==> src/rtl/cdu_pulse_scheduler.sv <==
// -----------------------------------------------------------------------------
// cdu_pulse_scheduler
//
// Shares the single AGC counter-pulse slot between the CDU read-counter
// channels. Each channel's up/down angle increments are accumulated into a
// signed, saturating pending count. Once per arbitration slot, one channel
// with a nonzero pending count is granted in round-robin order. The granted
// channel then receives a fixed-width PLUS or MINUS pulse, which moves its
// pending count one step toward zero.
//
// Parameters
//   NCHAN       number of requesting channels
//   SLOT_CYCLES CLOCKH cycles per arbitration slot (must exceed PULSE_W+1)
//   PULSE_W     width of each AGC pulse in CLOCKH cycles
//   PEND_W      signed pending-counter width per channel
//
// Ports
//   CLOCKH  in   system clock, rising edge
//   rst_n   in   asynchronous active-low reset
//   DRVEN   in   global drive enable; low inhibits new grants
//   UPREQ   in   [NCHAN] single-cycle up-increment request per channel
//   DNREQ   in   [NCHAN] single-cycle down-increment request per channel
//   CDUZ    in   [NCHAN] per-channel zero (level)
//   PLSP    out  [NCHAN] AGC plus pulse per channel (registered)
//   PLSM    out  [NCHAN] AGC minus pulse per channel (registered)
//   GRANT   out  [NCHAN] one-hot grant, high during the decision cycle only
//   OVF     out  [NCHAN] sticky pending-overflow flag per channel (registered)
//   BUSY    out  any pending count nonzero or a pulse in flight (registered)
// -----------------------------------------------------------------------------
module cdu_pulse_scheduler #(
  parameter int NCHAN       = 3,
  parameter int SLOT_CYCLES = 8,
  parameter int PULSE_W     = 2,
  parameter int PEND_W      = 6
) (
  input  logic             CLOCKH,
  input  logic             rst_n,
  input  logic             DRVEN,
  input  logic [NCHAN-1:0] UPREQ,
  input  logic [NCHAN-1:0] DNREQ,
  input  logic [NCHAN-1:0] CDUZ,
  output logic [NCHAN-1:0] PLSP,
  output logic [NCHAN-1:0] PLSM,
  output logic [NCHAN-1:0] GRANT,
  output logic [NCHAN-1:0] OVF,
  output logic             BUSY
);

  localparam int SLOT_W = (SLOT_CYCLES > 1) ? $clog2(SLOT_CYCLES) : 1;
  localparam int PTR_W  = (NCHAN > 1) ? $clog2(NCHAN) : 1;
  localparam int PW_W   = $clog2(PULSE_W + 1);
  // Two guard bits hold the worst-case unsaturated result (max + 1 + 1).
  localparam int SUM_W  = PEND_W + 2;

  localparam logic signed [PEND_W-1:0] PEND_MAX = {1'b0, {(PEND_W-1){1'b1}}};
  localparam logic signed [PEND_W-1:0] PEND_MIN = -PEND_MAX;
  localparam logic signed [SUM_W-1:0]  MAX_S    = SUM_W'(PEND_MAX);
  localparam logic signed [SUM_W-1:0]  MIN_S    = SUM_W'(PEND_MIN);
  localparam logic signed [SUM_W-1:0]  ONE_S    = SUM_W'(1'b1);

  // State registers
  logic [SLOT_W-1:0]        slot_r;
  logic [PTR_W-1:0]         ptr_r;
  logic signed [PEND_W-1:0] pend_r [NCHAN];
  logic [NCHAN-1:0]         ovf_r;
  logic [NCHAN-1:0]         plsp_r;
  logic [NCHAN-1:0]         plsm_r;
  logic [PW_W-1:0]          pw_r;
  logic                     busy_r;

  // Next-state / decode signals
  logic [NCHAN-1:0]         elig_s;
  logic [NCHAN-1:0]         grant_s;
  logic                     found_s;
  logic                     gpos_s;
  logic [PTR_W-1:0]         ptr_n_s;
  logic signed [SUM_W-1:0]  sum_s    [NCHAN];
  logic signed [PEND_W-1:0] pend_n_s [NCHAN];
  logic [NCHAN-1:0]         ovf_n_s;
  logic                     any_pend_s;
  logic [NCHAN-1:0]         plsp_n_s;
  logic [NCHAN-1:0]         plsm_n_s;
  logic [PW_W-1:0]          pw_n_s;
  logic [SLOT_W-1:0]        slot_n_s;
  logic                     busy_n_s;

  // Per-channel eligibility, excluding the global drive enable.
  always_comb begin
    elig_s = '0;
    for (int i = 0; i < NCHAN; i++) begin
      elig_s[i] = (pend_r[i] != '0) && !CDUZ[i];
    end
  end

  // Round-robin search from the pointer, only in the decision cycle (slot 0).
  // GRANT is decoded during the decision cycle itself. The pulse it launches
  // is registered and starts on the following cycle.
  always_comb begin
    grant_s = '0;
    found_s = 1'b0;
    gpos_s  = 1'b0;
    ptr_n_s = ptr_r;
    if ((slot_r == '0) && DRVEN) begin
      for (int k = 0; k < NCHAN; k++) begin
        for (int i = 0; i < NCHAN; i++) begin
          if (!found_s && elig_s[i] && (i == ((int'(ptr_r) + k) % NCHAN))) begin
            found_s    = 1'b1;
            grant_s[i] = 1'b1;
            // Sign comes from the registered count, before this cycle's update.
            gpos_s     = ~pend_r[i][PEND_W-1];
            ptr_n_s    = (i == NCHAN - 1) ? '0 : PTR_W'(i + 1);
          end else begin
            found_s = found_s;
          end
        end
      end
    end else begin
      grant_s = '0;
    end
  end

  // Pending accumulate with grant consumption, zero hold and saturation.
  always_comb begin
    any_pend_s = 1'b0;
    ovf_n_s    = ovf_r;
    for (int i = 0; i < NCHAN; i++) begin
      sum_s[i] = SUM_W'(pend_r[i]);
      if (UPREQ[i] && !DNREQ[i]) begin
        sum_s[i] = sum_s[i] + ONE_S;
      end else if (DNREQ[i] && !UPREQ[i]) begin
        sum_s[i] = sum_s[i] - ONE_S;
      end else begin
        sum_s[i] = sum_s[i];
      end
      // A grant moves the count one step toward zero.
      if (grant_s[i]) begin
        if (pend_r[i][PEND_W-1]) begin
          sum_s[i] = sum_s[i] + ONE_S;
        end else begin
          sum_s[i] = sum_s[i] - ONE_S;
        end
      end else begin
        sum_s[i] = sum_s[i];
      end
      if (CDUZ[i]) begin
        pend_n_s[i] = '0;
        ovf_n_s[i]  = 1'b0;
      end else if (sum_s[i] > MAX_S) begin
        pend_n_s[i] = PEND_MAX;
        ovf_n_s[i]  = 1'b1;
      end else if (sum_s[i] < MIN_S) begin
        pend_n_s[i] = PEND_MIN;
        ovf_n_s[i]  = 1'b1;
      end else begin
        pend_n_s[i] = sum_s[i][PEND_W-1:0];
        ovf_n_s[i]  = ovf_r[i];
      end
      any_pend_s = any_pend_s | (pend_n_s[i] != '0);
    end
  end

  // Pulse generator. pw_r counts the remaining high cycles after the current
  // one. Neither DRVEN nor CDUZ can cut a pulse short.
  always_comb begin
    plsp_n_s = plsp_r;
    plsm_n_s = plsm_r;
    pw_n_s   = pw_r;
    if (found_s) begin
      plsp_n_s = gpos_s ? grant_s : '0;
      plsm_n_s = gpos_s ? '0 : grant_s;
      pw_n_s   = PW_W'(PULSE_W - 1);
    end else if (pw_r != '0) begin
      pw_n_s = pw_r - PW_W'(1'b1);
    end else begin
      plsp_n_s = '0;
      plsm_n_s = '0;
      pw_n_s   = '0;
    end
  end

  // Slot counter wrap and BUSY look-ahead, so BUSY tracks the state it describes.
  always_comb begin
    if (slot_r == SLOT_W'(SLOT_CYCLES - 1)) begin
      slot_n_s = '0;
    end else begin
      slot_n_s = slot_r + SLOT_W'(1'b1);
    end
    busy_n_s = any_pend_s | (|(plsp_n_s | plsm_n_s));
  end

  // State and registered-output update.
  always_ff @(posedge CLOCKH or negedge rst_n) begin
    if (!rst_n) begin
      slot_r <= '0;
      ptr_r  <= '0;
      ovf_r  <= '0;
      plsp_r <= '0;
      plsm_r <= '0;
      pw_r   <= '0;
      busy_r <= 1'b0;
      for (int i = 0; i < NCHAN; i++) begin
        pend_r[i] <= '0;
      end
    end else begin
      slot_r <= slot_n_s;
      ptr_r  <= ptr_n_s;
      ovf_r  <= ovf_n_s;
      plsp_r <= plsp_n_s;
      plsm_r <= plsm_n_s;
      pw_r   <= pw_n_s;
      busy_r <= busy_n_s;
      for (int i = 0; i < NCHAN; i++) begin
        pend_r[i] <= pend_n_s[i];
      end
    end
  end

  assign PLSP  = plsp_r;
  assign PLSM  = plsm_r;
  assign GRANT = grant_s;
  assign OVF   = ovf_r;
  assign BUSY  = busy_r;

endmodule

==> config.mk <==
export PLATFORM = asap7
export DESIGN_NAME = cdu_pulse_scheduler
export DESIGN_NICKNAME = d
export VERILOG_FILES = /design/src/rtl/cdu_pulse_scheduler.sv
export SDC_FILE = /design/constraint.sdc
export NUM_CORES = 1
export LEC_CHECK = 0
export BUFFER_PORTS_ARGS = -buffer_cell BUFx3_ASAP7_75t_R
export CELL_PAD_IN_SITES_DETAIL_PLACEMENT = 2
export CELL_PAD_IN_SITES_GLOBAL_PLACEMENT = 2
export CORE_ASPECT_RATIO = 0.7
export CORE_MARGIN = 1
export CORE_UTILIZATION = 44
export CORNER = BC
export CTS_BUF_LIST = BUFx16f_ASAP7_75t_R
export CTS_CLUSTER_DIAMETER = 20
export DETAILED_ROUTE_END_ITERATION = 6
export GPL_ROUTABILITY_DRIVEN = 0
export PLACE_DENSITY_LB_ADDON = 0.08
export SYNTH_ARGS = -nofsm -noshare
export SYNTH_HDL_FRONTEND = slang
export SYNTH_SLANG_ARGS = --single-unit
==> constraint.sdc <==
# times in ps, capacitances in fF
create_clock -name CLOCKH -period 1160 [get_ports CLOCKH]
set_input_delay 58 -clock CLOCKH [delete_from_list [all_inputs] [get_ports CLOCKH]]
set_output_delay 58 -clock CLOCKH [all_outputs]
set_load 0.5 [all_outputs]
* Word-level counts from Yosys, hierarchy flattened *
Cells that the tools add are included.

operators by class
  divide/modulo/power cells = 3
  reductions and logical operators = 61
  equality and inequality tests = 7
  bitwise gates (word level) = 7
  muxes and demuxes = 85
  order comparisons = 6
  add/sub/neg operators = 16

operators by type and width
  kind                                                                          count
  2-bit by 32-bit == test with 1-bit output, first input constant               3
  3-bit by 32-bit == test with 1-bit output, first input constant               3
  32-bit zero test                                                              3
  8-bit two-way mux                                                             12
  32-bit by 3-bit remainder unit with 32-bit output, second input constant      2
  6-bit two-way mux                                                             9
  1-bit two-way mux                                                             45
  6-bit nonzero test                                                            6
  3-bit by 3-bit remainder unit with 32-bit output, second input constant       1
  1-bit logical AND                                                             27
  8-bit by 2-bit adder with 8-bit output, second input constant                 3
  8-bit by 6-bit > comparator with 1-bit output, second input constant          3
  8-bit by 6-bit less-than comparator with 1-bit output, second input constant  3
  3-bit two-way mux                                                             8
  8-bit by 2-bit subtractor with 8-bit output, second input constant            3
  2-bit two-way mux                                                             11
  6-bit by 2-bit adder with 7-bit output, second input constant                 3
  6-bit by 2-bit subtractor with 7-bit output, second input constant            3
  1-bit zero test                                                               17
  3-bit nonzero test                                                            3
  9-bit nonzero test                                                            1
  2-bit by 1-bit adder with 3-bit output, second input constant                 1
  2-bit by 2-bit adder with 3-bit output, second input constant                 1
  3-bit by 1-bit adder with 3-bit output, second input constant                 1
  other kinds (9)                                                               13

storage, ports and cells
  input bits = 12
  word-level logic and storage cells = 197
  register bits = 35

* Longest topological paths before layout *
Gate-level depths: netlist of run 1.

  depth after elaboration = 54
  depth in mapped cells = 18
  mapped depth without buffers = 17

* Worst setup path after synthesis of run 1 *
No wires, ideal clock.

  kind = input to register
  start point = in UPREQ[1]
  end point = reg busy_r, in the netlist BUSY
  path buffers = 1
  setup time = 14.8 ps
  stages on the path = 17
  arrival time = 386.7 ps
  slack = 758.5 ps
  required time = 1,145.2 ps
  path through = INVx1 -> OR3x1 -> AND3x1 -> NOR2x1 -> FAx1 -> FAx1 -> INVx1 -> FAx1 -> INVx1 -> FAx1 -> AND5x1 -> NAND2x1 -> NAND3x1 -> OA211x2 -> BUFx2 -> AO31x2 -> OR5x1

RTL lines
  item                    RTL line  source
  start: declaration      39        input logic [NCHAN-1:0] UPREQ,
  end signal: assignment  211       busy_r <= busy_n_s;
  end: declaration        69        logic busy_r;

* Final worst setup path of run 1 *
  start point = reg pend_r[6] (netlist bit)
  end point = reg busy_r, in the netlist BUSY

on the way
  longest elaborated chain between the ends = 49

RTL lines
  item                                                   RTL line  source
  start: declaration                                     64        logic signed [PEND_W-1:0] pend_r [NCHAN];
  start signal: indexed assignment                       213       pend_r[i] <= pend_n_s[i];
  6-bit nonzero test                                     91        elig_s[i] = (pend_r[i] != '0) && !CDUZ[i];
  1-bit logical AND                                      91
  1-bit logical AND (2 in a row)                         106       if (!found_s && elig_s[i] && (i == ((int'(ptr_r) + k) % NCHAN))) begin
  1-bit two-way mux                                      106
  1-bit two-way mux                                      103       if ((slot_r == '0) && DRVEN) begin
  1-bit zero test                                        106
  1-bit logical AND (2 in a row)                         106
  1-bit two-way mux                                      106
  [32 not listed]                                        --
  8-bit by 6-bit less-than comparator with 1-bit output  151       end else if (sum_s[i] < MIN_S) begin
  6-bit two-way mux                                      151
  6-bit two-way mux                                      148       end else if (sum_s[i] > MAX_S) begin
  6-bit two-way mux                                      145       if (CDUZ[i]) begin
  6-bit nonzero test                                     158       any_pend_s = any_pend_s | (pend_n_s[i] != '0);
  1-bit OR                                               158
  1-bit OR *                                             188       busy_n_s = any_pend_s | (|(plsp_n_s | plsm_n_s));
  net busy_n_s                                           85        logic busy_n_s;

The timed path passes the listed nets; every way through them passes the cells marked *. The select of a mux whose other input is x is not followed.
A chain may end at the register's enable or synchronous reset.

==> impl_metrics.env, run 1 <==
export IMPL_run_status="complete, no violations"
export IMPL_cp_common_cell="FAx1"
export IMPL_htreeDepth=2
export IMPL_combPwrFrac_pct=62.8
export IMPL_m4_usage_pct=2.115
export IMPL_drive_above_1_share_pct=29.36
export IMPL_syn_inst=431
export IMPL_synth_cell_types=41
export IMPL_swShare_pct=45.59
export IMPL_grt_max_degree=36
export IMPL_critPathLaunchType="register"
export IMPL_fin_crit_ps=431.2
export IMPL_worstPathRequired_ps=1186
export IMPL_clockBufferDepth=2
export IMPL_maxCapViolCount=0
export IMPL_start_util_pct=44.61
export IMPL_route_m3_wl_um=606
export IMPL_postCtsSetupRepairBufs=0
export IMPL_placement_cell_area_um2=57.46
export IMPL_grt_pass1_vias=3882
export IMPL_finalCritPeriodShare_pct=37.17
export IMPL_max_freq_ghz=2.319
export IMPL_die_w_um=15.26
export IMPL_ant_nets=0
export IMPL_tritoncts="built"
export IMPL_grt_pass1_wl_um=2052
export IMPL_p_switching_uw=169.2
export IMPL_powerDensity_nw_per_um2=6253
export IMPL_p_clk_share_pct=17.4
export IMPL_vias=4190
export IMPL_maxSlewHeadroom_pct=59.57
export IMPL_dieArea_um2=172.2
export IMPL_nFillCells=807
export IMPL_io_buffers=24
export IMPL_maxSlewViolCount=0
export IMPL_grt_util_all_layers_pct=9.410
export IMPL_peakVddDrop_mv=1.312
export IMPL_drt_pass1_iterations=4
export IMPL_finalHoldViolCount=0
export IMPL_hpwl_um=1008
export IMPL_crit_path_end_kind="register"
export IMPL_setup_worst_path_class="register to register"
export IMPL_via_per_inst=7.788
export IMPL_ys_ff_latch=35
export IMPL_skew_ps=2.701
export IMPL_cts_hold_buf=0
export IMPL_cts_made_buffers=5
export IMPL_tns_ps=0
export IMPL_worstSkewPairLatency_ps=33
export IMPL_layout_nets=489
export IMPL_ys_seq_area_share_pct=24.49
export IMPL_dr_wl_m4_um=97
export IMPL_p_seq_share_pct=19.8
export IMPL_synthArstFlopShare_pct=100.0
export IMPL_crit_chain="INVx1, OR3x1, AND3x1, NOR2x1, FAx1, FAx1, INVx1, FAx1, INVx1, FAx1, AND5x1, NAND2x1, NAND3x1, AOI211x1, AO31x2, OR5x1"
export IMPL_io_pins=25
export IMPL_final_util_pct=48.86
export IMPL_ys_warn_count=1
export IMPL_cts_root_buffer="BUFx16f"
export IMPL_n_antenna_cell=0
export IMPL_cp_max_fo=5
export IMPL_syn_to_final_growth_pct=9.527
export IMPL_std_cell_rows=34
export IMPL_grt_overflow_total=0
export IMPL_grtUsagem3_pct=17.72
export IMPL_finish_instance_area_um2=59.34
export IMPL_ys_dominant_reg_cell="DFFASRHQNx1"
export IMPL_drc_errors=0
export IMPL_syn_area_um2=54.18
export IMPL_top_usage_layer="M2"
export IMPL_yosys_top_cells_area="DFFASRHQNx1 (24%), XNOR2x2 (6.2%), AO21x1 (4.4%), AND2x2 (4.2%), INVx1 (4.2%)"
export IMPL_core_area_um2=121.5
export IMPL_p_leak_uw=0.03441
export IMPL_cts_sinks=35
export IMPL_dieHeight_um=11.28
export IMPL_drtIter0Drc=87
export IMPL_critPathSlowestCell="DFFASRHQNx1"
export IMPL_setup_viol=0
export IMPL_rsz0062_at_grt="no"
export IMPL_grt_use_m2_pct=24.34
export IMPL_min_path_type="input pin to asynchronous set/reset pin"
export IMPL_ctsResizeCount=0
export IMPL_routedWlPerCell_um=2.437
export IMPL_routed_wl_um=1311
export IMPL_worst_slew_pin_slew_ps=129.4
export IMPL_power_internal_uw=201.9
export IMPL_wl_m2_um=590
export IMPL_crit_arrival_ps=458
export IMPL_synth_avg_cell_area_um2=0.1257
export IMPL_cpPeakStageDelay_ps=53
export IMPL_clk_pin_slew_ps=9
export IMPL_yosysTopAreaCellShare_pct=24.49
export IMPL_synth_top_area_cell="DFFASRHQNx1"
[placed cells by master, fill, tap and decap left out, types with 6 or more instances in the layout]
master,synthesis,layout
OR4x1,18,18
OR2x2,7,7
OAI21x1,6,6
AND5x1,9,9
FAx1,8,8
AOI21x1,14,14
OAI22x1,6,6
XNOR2x2,21,21
OR5x1,7,7
AND4x1,20,20
NAND2x1,22,22
BUFx3,2,24
OR3x1,18,18
OA21x2,17,17
AND2x2,26,26
AO21x1,27,27
TIEHIx1,1,35
AND3x1,19,19
NOR2x1,17,17
DFFASRHQNx1,35,35
INVx1,52,52
OA211x2,11,11
[flip-flops by register name, summed over array words and instances, names as in the netlist]
| name | count |
|---|---|
| BUSY | 1 |
| slot_r | 3 |
| PLSM | 3 |
| ptr_r | 2 |
| OVF | 3 |
| pw_r | 2 |
| PLSP | 3 |
| pend_r | 18 |
[power by group through the flow]
stage,Combinational (µW),Clock [µW],Sequential [µW]
floorplan,224,0,59.9
global placement,229,0,73.9
detailed placement,230,0,74.0
CTS,232,65.0,73.4
global route,243,66.3,74.5
finish,233,64.8,73.4
[area by class of cell]
type	instances	area [µm²]	share of cell area, %
tap	68	1.983	3.342
multi-input combinational	314	36.13	60.88
timing repair buffer	24	2.100	3.538
sequential	35	13.27	22.36
inverter	54	2.449	4.128
tie	35	1.531	2.580
clock buffer	5	1.604	2.703
clock inverter	3	0.2770	0.4668
[Yosys cell counts (11+ instances only)]
library cell and number:
AOI21x1 14, AO21x1 27, NAND2x1 22, INVx1 52, XNOR2x2 21, AND2x2 26, DFFASRHQNx1 35, OR4x1 18
AND3x1 19, OR3x1 18, BUFx2 21, NOR2x1 17, AND4x1 20, OA211x2 11, OA21x2 17
[through the flow]
| stage | instances | worst slack, ps | hold WS (ps) | power [µW] |
|---|---|---|---|---|
| after floorplan | 465 | 758.5 | 37.13 | 283.7 |
| after global placement | 530 | 731.8 | 39.14 | 302.4 |
| after detailed placement | 530 | 724.4 | 40.00 | 304.3 |
| after CTS | 538 | 731.3 | 34.06 | 370.6 |
| after global routing | 538 | 713.5 | 34.11 | 383.5 |
| final | 538 | 728.8 | 31.53 | 371.1 |
[logic make-up (layout without fill, tap and decap cells)]
family,Yosys count,in the layout,synth area share [%]
compound gates,109,109,25.51
buf+inv,81,86,8.746
flops,35,35,24.49
simple gates,171,171,30.46
fa+ha+maj,8,8,3.014
other cells,1,35,0.08073
xor+xnor,26,26,7.696
[final timing paths]
kind                                          start              endpoint  slack (ps)  cells after the start
worst max-delay path            pend_r[6]$_DFF_PN0_        BUSY$_DFF_PN0_         729                     16
worst min-delay path                          rst_n  pend_r[14]$_DFF_PN0_          32                      1
worst max register to register  pend_r[6]$_DFF_PN0_        BUSY$_DFF_PN0_         729                     16
worst min register to register  slot_r[0]$_DFF_PN0_   slot_r[0]$_DFF_PN0_          39                      0
max in group asynchronous                     rst_n    OVF[1]$_DFFE_PN0P_        1101                      1
min in group CLOCKH                         CDUZ[2]   pend_r[1]$_DFF_PN0_          37                      2
[critical path, delay by kind of cell (launching register included)]
| kind | cells | cell delay [ps] |
|---|---|---|
| AO/OA/AOI/OAI | 2 | 42 |
| adder cells (fa/ha/maj) | 4 | 111 |
| buffers and inverters | 3 | 49 |
| flip-flops | 1 | 53 |
| AND/OR/NAND/NOR | 7 | 165 |
[per-layer routing]
metal / vias up / part of all wire (%)
M7: - / 0
M6: 0 / 0
M1: 1564 / -
M2: 2424 / 45
M4: 21 / 7.4
M5: 0 / 1.3
M3: 181 / 46
No activity file was read; power rests on OpenSTA's default activity.
==> run 2: changes to the inputs <==
--- a/config.mk
+++ b/config.mk
@@ -10,7 +10,7 @@
 export CELL_PAD_IN_SITES_GLOBAL_PLACEMENT = 2
 export CORE_ASPECT_RATIO = 0.7
 export CORE_MARGIN = 1
-export CORE_UTILIZATION = 44
+export CORE_UTILIZATION = 37
 export CORNER = BC
 export CTS_BUF_LIST = BUFx16f_ASAP7_75t_R
 export CTS_CLUSTER_DIAMETER = 20
==> constraint.sdc (replaced) <==
# times in ps, capacitances in fF
create_clock -name CLOCKH -period 370 [get_ports CLOCKH]
set_input_delay 18.5 -clock CLOCKH [delete_from_list [all_inputs] [get_ports CLOCKH]]
set_output_delay 18.5 -clock CLOCKH [all_outputs]
set_load 0.5 [all_outputs]
==> run 2 against run 1 <==
  * The flow now finishes with violations (setup timing)
  * Critical path type unchanged
  * First-iteration DRC count is 5.7% lower
  * Sequential share of layout area decreased by 1.5 points
  * Hold slack got worse by 29 ps
  * Cell count up 10%
  * Clock skew up 1.0 ps
  * Design area rose by 7.4%
  * Routed wire length grew 3.8%
==> impl_metrics.env, run 2 (synthesis gave the netlist of run 1 again) <==
export IMPL_run_status="finished with violations"
export IMPL_failed_checks="setup timing"
export IMPL_drc_errors=0
export IMPL_worst_slack_ps=-12.51
export IMPL_worstSkewPairLatency_ps=34
export IMPL_min_path_type="input pin to register"
export IMPL_crit_arrival_ps=412
export IMPL_tritoncts="built"
export IMPL_worstHoldEndpoint="pend_r[12]$_DFF_PN0_"
export IMPL_max_freq_ghz=2.614
export IMPL_placement_cell_area_um2=61.13
export IMPL_worst_path_buf_inv=4
export IMPL_r2r_start="pend_r[6]$_DFF_PN0_"
export IMPL_hpwl_um=1087
export IMPL_reg2reg_to="BUSY$_DFF_PN0_"
export IMPL_largest_reg_flops=18
export IMPL_grt_pass1_wl_um=2173
export IMPL_finish_instance_area_um2=63.76
export IMPL_min_path_cells=2
export IMPL_dieArea_um2=199.6
export IMPL_finalCritPeriodShare_pct=103.4
export IMPL_start_util_pct=37.61
export IMPL_ant_nets=0
export IMPL_skew_ps=3.707
export IMPL_critPathSlowestCell="DFFASRHQNx1"
export IMPL_route_m3_wl_um=624
export IMPL_r2r_slack_ps=-13
export IMPL_syn_to_final_growth_pct=17.68
export IMPL_drive_above_1_share_pct=36.49
export IMPL_critPathLaunchType="register"
export IMPL_std_cell_rows=37
export IMPL_cts_sinks=35
export IMPL_clk_pin_slew_ps=9
export IMPL_n_antenna_cell=0
export IMPL_maxSlewHeadroom_pct=67.21
export IMPL_io_pins=25
export IMPL_grt_util_all_layers_pct=8.460
export IMPL_routedWlPerCell_um=2.299
export IMPL_final_common_cell="BUFx3"
export IMPL_p_leak_uw=0.03897
export IMPL_worstPathRequired_ps=399
export IMPL_dieHeight_um=12.12
export IMPL_path_depth=17
export IMPL_min_delay_start="CDUZ[0]"
export IMPL_rsz0062_at_grt="yes"
export IMPL_maxSlewViolCount=0
export IMPL_io_buffers=24
export IMPL_peakVddDrop_mv=3.791
export IMPL_cp_max_fo=4
export IMPL_via_per_inst=7.319
export IMPL_fin_crit_ps=382.5
export IMPL_cts_made_buffers=5
export IMPL_dr_wl_m4_um=81
export IMPL_setup_viol=1
export IMPL_powerDensity_nw_per_um2=19750
export IMPL_drtIter0Drc=82
export IMPL_htreeDepth=2
export IMPL_tns_ps=-12.51
export IMPL_drt_pass1_iterations=4
export IMPL_clockBufferDepth=2
export IMPL_grt_overflow_total=0
export IMPL_cpPeakStageDelay_ps=42
export IMPL_largest_register="pend_r"
export IMPL_cts_root_buffer="BUFx16f"
export IMPL_finalHoldViolCount=0
export IMPL_cp_common_cell="FAx1"
export IMPL_layout_common_cells="BUFx3 (69), INVx1 (52), DFFASRHQNx1 (35), TIEHIx1 (35), AO21x1 (27)"
export IMPL_maxCapViolCount=0
export IMPL_cpLargestDelayFamily="simple AND/OR/NAND/NOR gates"
export IMPL_layout_nets=537
export IMPL_worstRegToRegCells=17
export IMPL_crit_chain="BUFx3, OR3x1, AOI21x1, NOR2x2, FAx1, FAx1, INVx1, FAx1, INVx1, FAx1, BUFx3, AND4x1, OR4x1, OR3x1, OA211x2, AO31x2, OR5x1"
export IMPL_grt_max_degree=36
export IMPL_final_util_pct=44.27
export IMPL_setup_worst_path_class="register to register"
export IMPL_routed_wl_um=1361
export IMPL_worst_slew_pin_slew_ps=104.9
export IMPL_grt_pass1_vias=4210
export IMPL_wl_m2_um=643
export IMPL_crit_path_end_kind="register"
export IMPL_vias=4333
export IMPL_die_w_um=16.46
export IMPL_core_area_um2=144.0
-- run 2: changes by cell type in the layout (fill, tap and decap cells not counted), sizes merged --
cell / previous run / this run
BUF: 29 / 77
-- run 2: repair_timing --
item                                   in CTS  in global routing
setup buffers                               1                  4
hold buffers                                3                  0
setup endpoints to repair                   2                  6
resized for setup                           2                  1
endpoints found under the hold margin      14                  0
pin swaps                                   1                  9
cloned                                      0                  0
-- run 2: cell type report --
class,count,area (µm²)
inverters,54,2.449
well taps,74,2.158
fillers,971,80.28
multi-input cells,314,36.22
repair buffers,72,6.255
tie cells,35,1.531
flip-flops and latches,35,13.27
clock inverters,3,0.2770
clock buffers,5,1.604
-- run 2: per-layer routing --
layer  GRT usage, %  share of wire [%]
M6                0                  0
M5           0.9453               0.88
M7                0                  0
M4            2.051                6.0
M3            15.65                 46
M2            22.77                 47
-- run 2: per-stage QoR --
step	total power (µW)	hold slack, ps	setup slack, ps	instances
floorplan	889.9	1.597	-26.53	465
finish	1259	2.592	-12.51	592
global route	1310	2.747	-28.72	592
detailed placement	1040	32.08	-19.19	576
global placement	1033	29.35	-10.48	576
CTS	1252	1.040	-10.74	588
-- run 2: worst max path at each step --
| stage | start | slack (ps) | endpoint |
|---|---|---|---|
| floorplan | pend_r[6]$_DFF_PN0_ | -27 | BUSY$_DFF_PN0_ |
| global placement | pend_r[6]$_DFF_PN0_ | -10 | BUSY$_DFF_PN0_ |
| detailed placement | pend_r[6]$_DFF_PN0_ | -19 | BUSY$_DFF_PN0_ |
| CTS | pend_r[6]$_DFF_PN0_ | -11 | BUSY$_DFF_PN0_ |
| global route | pend_r[6]$_DFF_PN0_ | -29 | BUSY$_DFF_PN0_ |
| finish | pend_r[6]$_DFF_PN0_ | -13 | BUSY$_DFF_PN0_ |
-- run 2: power breakdown --
part           switching [µW]  leakage, µW  internal [µW]  total [µW]
combinational             434       0.0334            426         860
sequential               40.5      0.00376            158         199
clock                    72.5      0.00184            128         201
==> run 3: changes to the inputs <==
--- a/config.mk
+++ b/config.mk
@@ -17,6 +17,7 @@
 export DETAILED_ROUTE_END_ITERATION = 6
 export GPL_ROUTABILITY_DRIVEN = 0
 export PLACE_DENSITY_LB_ADDON = 0.08
+export SKIP_CTS_REPAIR_TIMING = 1
 export SYNTH_ARGS = -nofsm -noshare
 export SYNTH_HDL_FRONTEND = slang
 export SYNTH_SLANG_ARGS = --single-unit
==> run 3 against run 2 <==
  * The flow still finishes with violations (setup timing)
  * Register-to-register slack is essentially flat
  * Clock power is essentially flat
  * Routed wire length shrank 0.81%
==> impl_metrics.env, run 3 (synthesis gave the netlist of run 1 again) <==
export IMPL_start_util_pct=37.61
export IMPL_worstHoldEndpoint="pend_r[12]$_DFF_PN0_"
export IMPL_max_freq_ghz=2.623
export IMPL_maxSlewHeadroom_pct=68.30
export IMPL_ant_nets=0
export IMPL_clk_pin_slew_ps=9
export IMPL_fin_cells=589
export IMPL_hpwl_um=1087
export IMPL_grt_pass1_wl_um=2162
export IMPL_n_antenna_cell=0
export IMPL_p_switching_uw=543.8
export IMPL_placed_cells=576
export IMPL_core_area_um2=144.0
export IMPL_min_path_type="input pin to register"
export IMPL_routedWlPerCell_um=2.292
export IMPL_clockBufferDepth=2
export IMPL_grt_util_all_layers_pct=8.429
export IMPL_combPwrFrac_pct=68.0
export IMPL_swShare_pct=43.61
export IMPL_p_clk_share_pct=16.1
export IMPL_largest_reg_flops=18
export IMPL_setup_viol=1
export IMPL_maxCapViolCount=0
export IMPL_peakVddDrop_mv=3.679
export IMPL_worst_slack_ps=-11.29
export IMPL_dr_wl_m4_um=79
export IMPL_r2r_slack_ps=-11
export IMPL_setup_worst_path_class="register to register"
export IMPL_die_w_um=16.46
export IMPL_total_power_uw=1247
export IMPL_route_m3_wl_um=615
export IMPL_worstPathRequired_ps=399
export IMPL_finalCritPeriodShare_pct=103.1
export IMPL_drc_errors=0
export IMPL_io_buffers=24
export IMPL_power_internal_uw=703.0
export IMPL_p_seq_share_pct=15.9
export IMPL_drive_above_1_share_pct=35.92
export IMPL_io_pins=25
export IMPL_min_path_cells=2
export IMPL_drtIter0Drc=76
export IMPL_worst_slew_pin_slew_ps=101.4
export IMPL_failed_checks="setup timing"
export IMPL_routed_wl_um=1350
export IMPL_via_per_inst=7.407
export IMPL_vias=4363
export IMPL_run_status="finished with violations"
export IMPL_dieArea_um2=199.6
export IMPL_syn_to_final_growth_pct=17.17
export IMPL_maxSlewViolCount=0
export IMPL_worstSkewPairLatency_ps=34
export IMPL_fin_crit_ps=381.3
export IMPL_cts_root_buffer="BUFx16f"
export IMPL_htreeDepth=2
export IMPL_grt_overflow_total=0
export IMPL_std_cell_rows=37
export IMPL_cp_max_fo=4
export IMPL_tritoncts="built"
export IMPL_dpl_worst_slack_ps=-19.19
export IMPL_largest_register="pend_r"
export IMPL_rsz0062_at_grt="yes"
export IMPL_powerDensity_nw_per_um2=19640
export IMPL_wl_m2_um=643
export IMPL_p_leak_uw=0.03874
export IMPL_layout_nets=534
export IMPL_final_util_pct=44.07
export IMPL_cts_sinks=35
export IMPL_drt_pass1_iterations=4
export IMPL_critPathLaunchType="register"
export IMPL_reg2reg_to="BUSY$_DFF_PN0_"
export IMPL_nFillCells=959
export IMPL_r2r_start="pend_r[6]$_DFF_PN0_"
export IMPL_worstRegToRegCells=17
export IMPL_layout_common_cells="BUFx3 (66), INVx1 (52), DFFASRHQNx1 (35), TIEHIx1 (35), AO21x1 (27)"
export IMPL_cts_made_buffers=5
export IMPL_crit_arrival_ps=410
export IMPL_grt_pass1_vias=4194
export IMPL_hold_ws_ps=2.907
export IMPL_crit_path_end_kind="register"
export IMPL_dieHeight_um=12.12
export IMPL_skew_ps=3.422
export IMPL_grt_max_degree=36
export IMPL_finalHoldViolCount=0
export IMPL_final_common_cell="BUFx3"
export IMPL_min_delay_start="CDUZ[0]"
## run 3: cell count changes in the layout (fill, tap and decap cells not counted)
cell,delta
OR3x2,-1
OR3x1,+1
BUFx3,-3
## run 3: how the worst max path moves through the flow
stage | startpoint | endpoint | slack (ps) | cells past startpoint
2_1_floorplan | pend_r[6]$_DFF_PN0_ | BUSY$_DFF_PN0_ | -27 | 17
3_3_place_gp | pend_r[6]$_DFF_PN0_ | BUSY$_DFF_PN0_ | -10 | 17
3_5_place_dp | pend_r[6]$_DFF_PN0_ | BUSY$_DFF_PN0_ | -19 | 17
4_1_cts | pend_r[6]$_DFF_PN0_ | BUSY$_DFF_PN0_ | -19 | 17
5_1_grt | pend_r[6]$_DFF_PN0_ | BUSY$_DFF_PN0_ | -26 | 17
6_report | pend_r[6]$_DFF_PN0_ | BUSY$_DFF_PN0_ | -11 | 17
## run 3: per-layer routing
layer / share of wire [%] / GRT usage [%]
M4: 5.9 / 2.051
M6: 0 / 0
M3: 46 / 15.62
M2: 48 / 22.64
M7: 0 / 0
M5: 0.81 / 0.9453
## run 3: layout make-up
type | instances | area, µm² | share of cell area (%)
clock buffer | 5 | 1.604 | 2.526
clock inverter | 3 | 0.2770 | 0.4364
inverter | 54 | 2.449 | 3.859
multi-input combinational | 314 | 36.20 | 57.03
sequential | 35 | 13.27 | 20.90
tap | 74 | 2.158 | 3.399
tie | 35 | 1.531 | 2.412
timing repair buffer | 69 | 5.992 | 9.440
## run 3: stage by stage
stage	TNS (ps)	area (µm²)
2_1_floorplan	-26.53	55.67
3_3_place_gp	-10.48	61.13
3_5_place_dp	-19.19	61.13
4_1_cts	-20.91	63.01
5_1_grt	-46.29	63.48
6_report	-11.29	63.48
## run 3: power groups by stage
stage | Sequential (µW) | Combinational, µW | Clock, µW
finish | 198 | 848 | 200
global placement | 200 | 833 | 0
global route | 202 | 888 | 208
detailed placement | 201 | 840 | 0
floorplan | 188 | 702 | 0
CTS | 199 | 843 | 203
## run 3: worst max-delay path: stages, from the launching register on
cell         delay, ps
DFFASRHQNx1         42
BUFx3               19
OR3x1               24
AND3x2              19
NOR2x2              10
FAx1                18
FAx1                20
INVx1               13
FAx1                17
INVx1               13
FAx1                26
INVx1               13
AND4x1              14
OR4x1               32
OR3x1               22
OA211x2             29
AO31x2              16
OR5x1               28
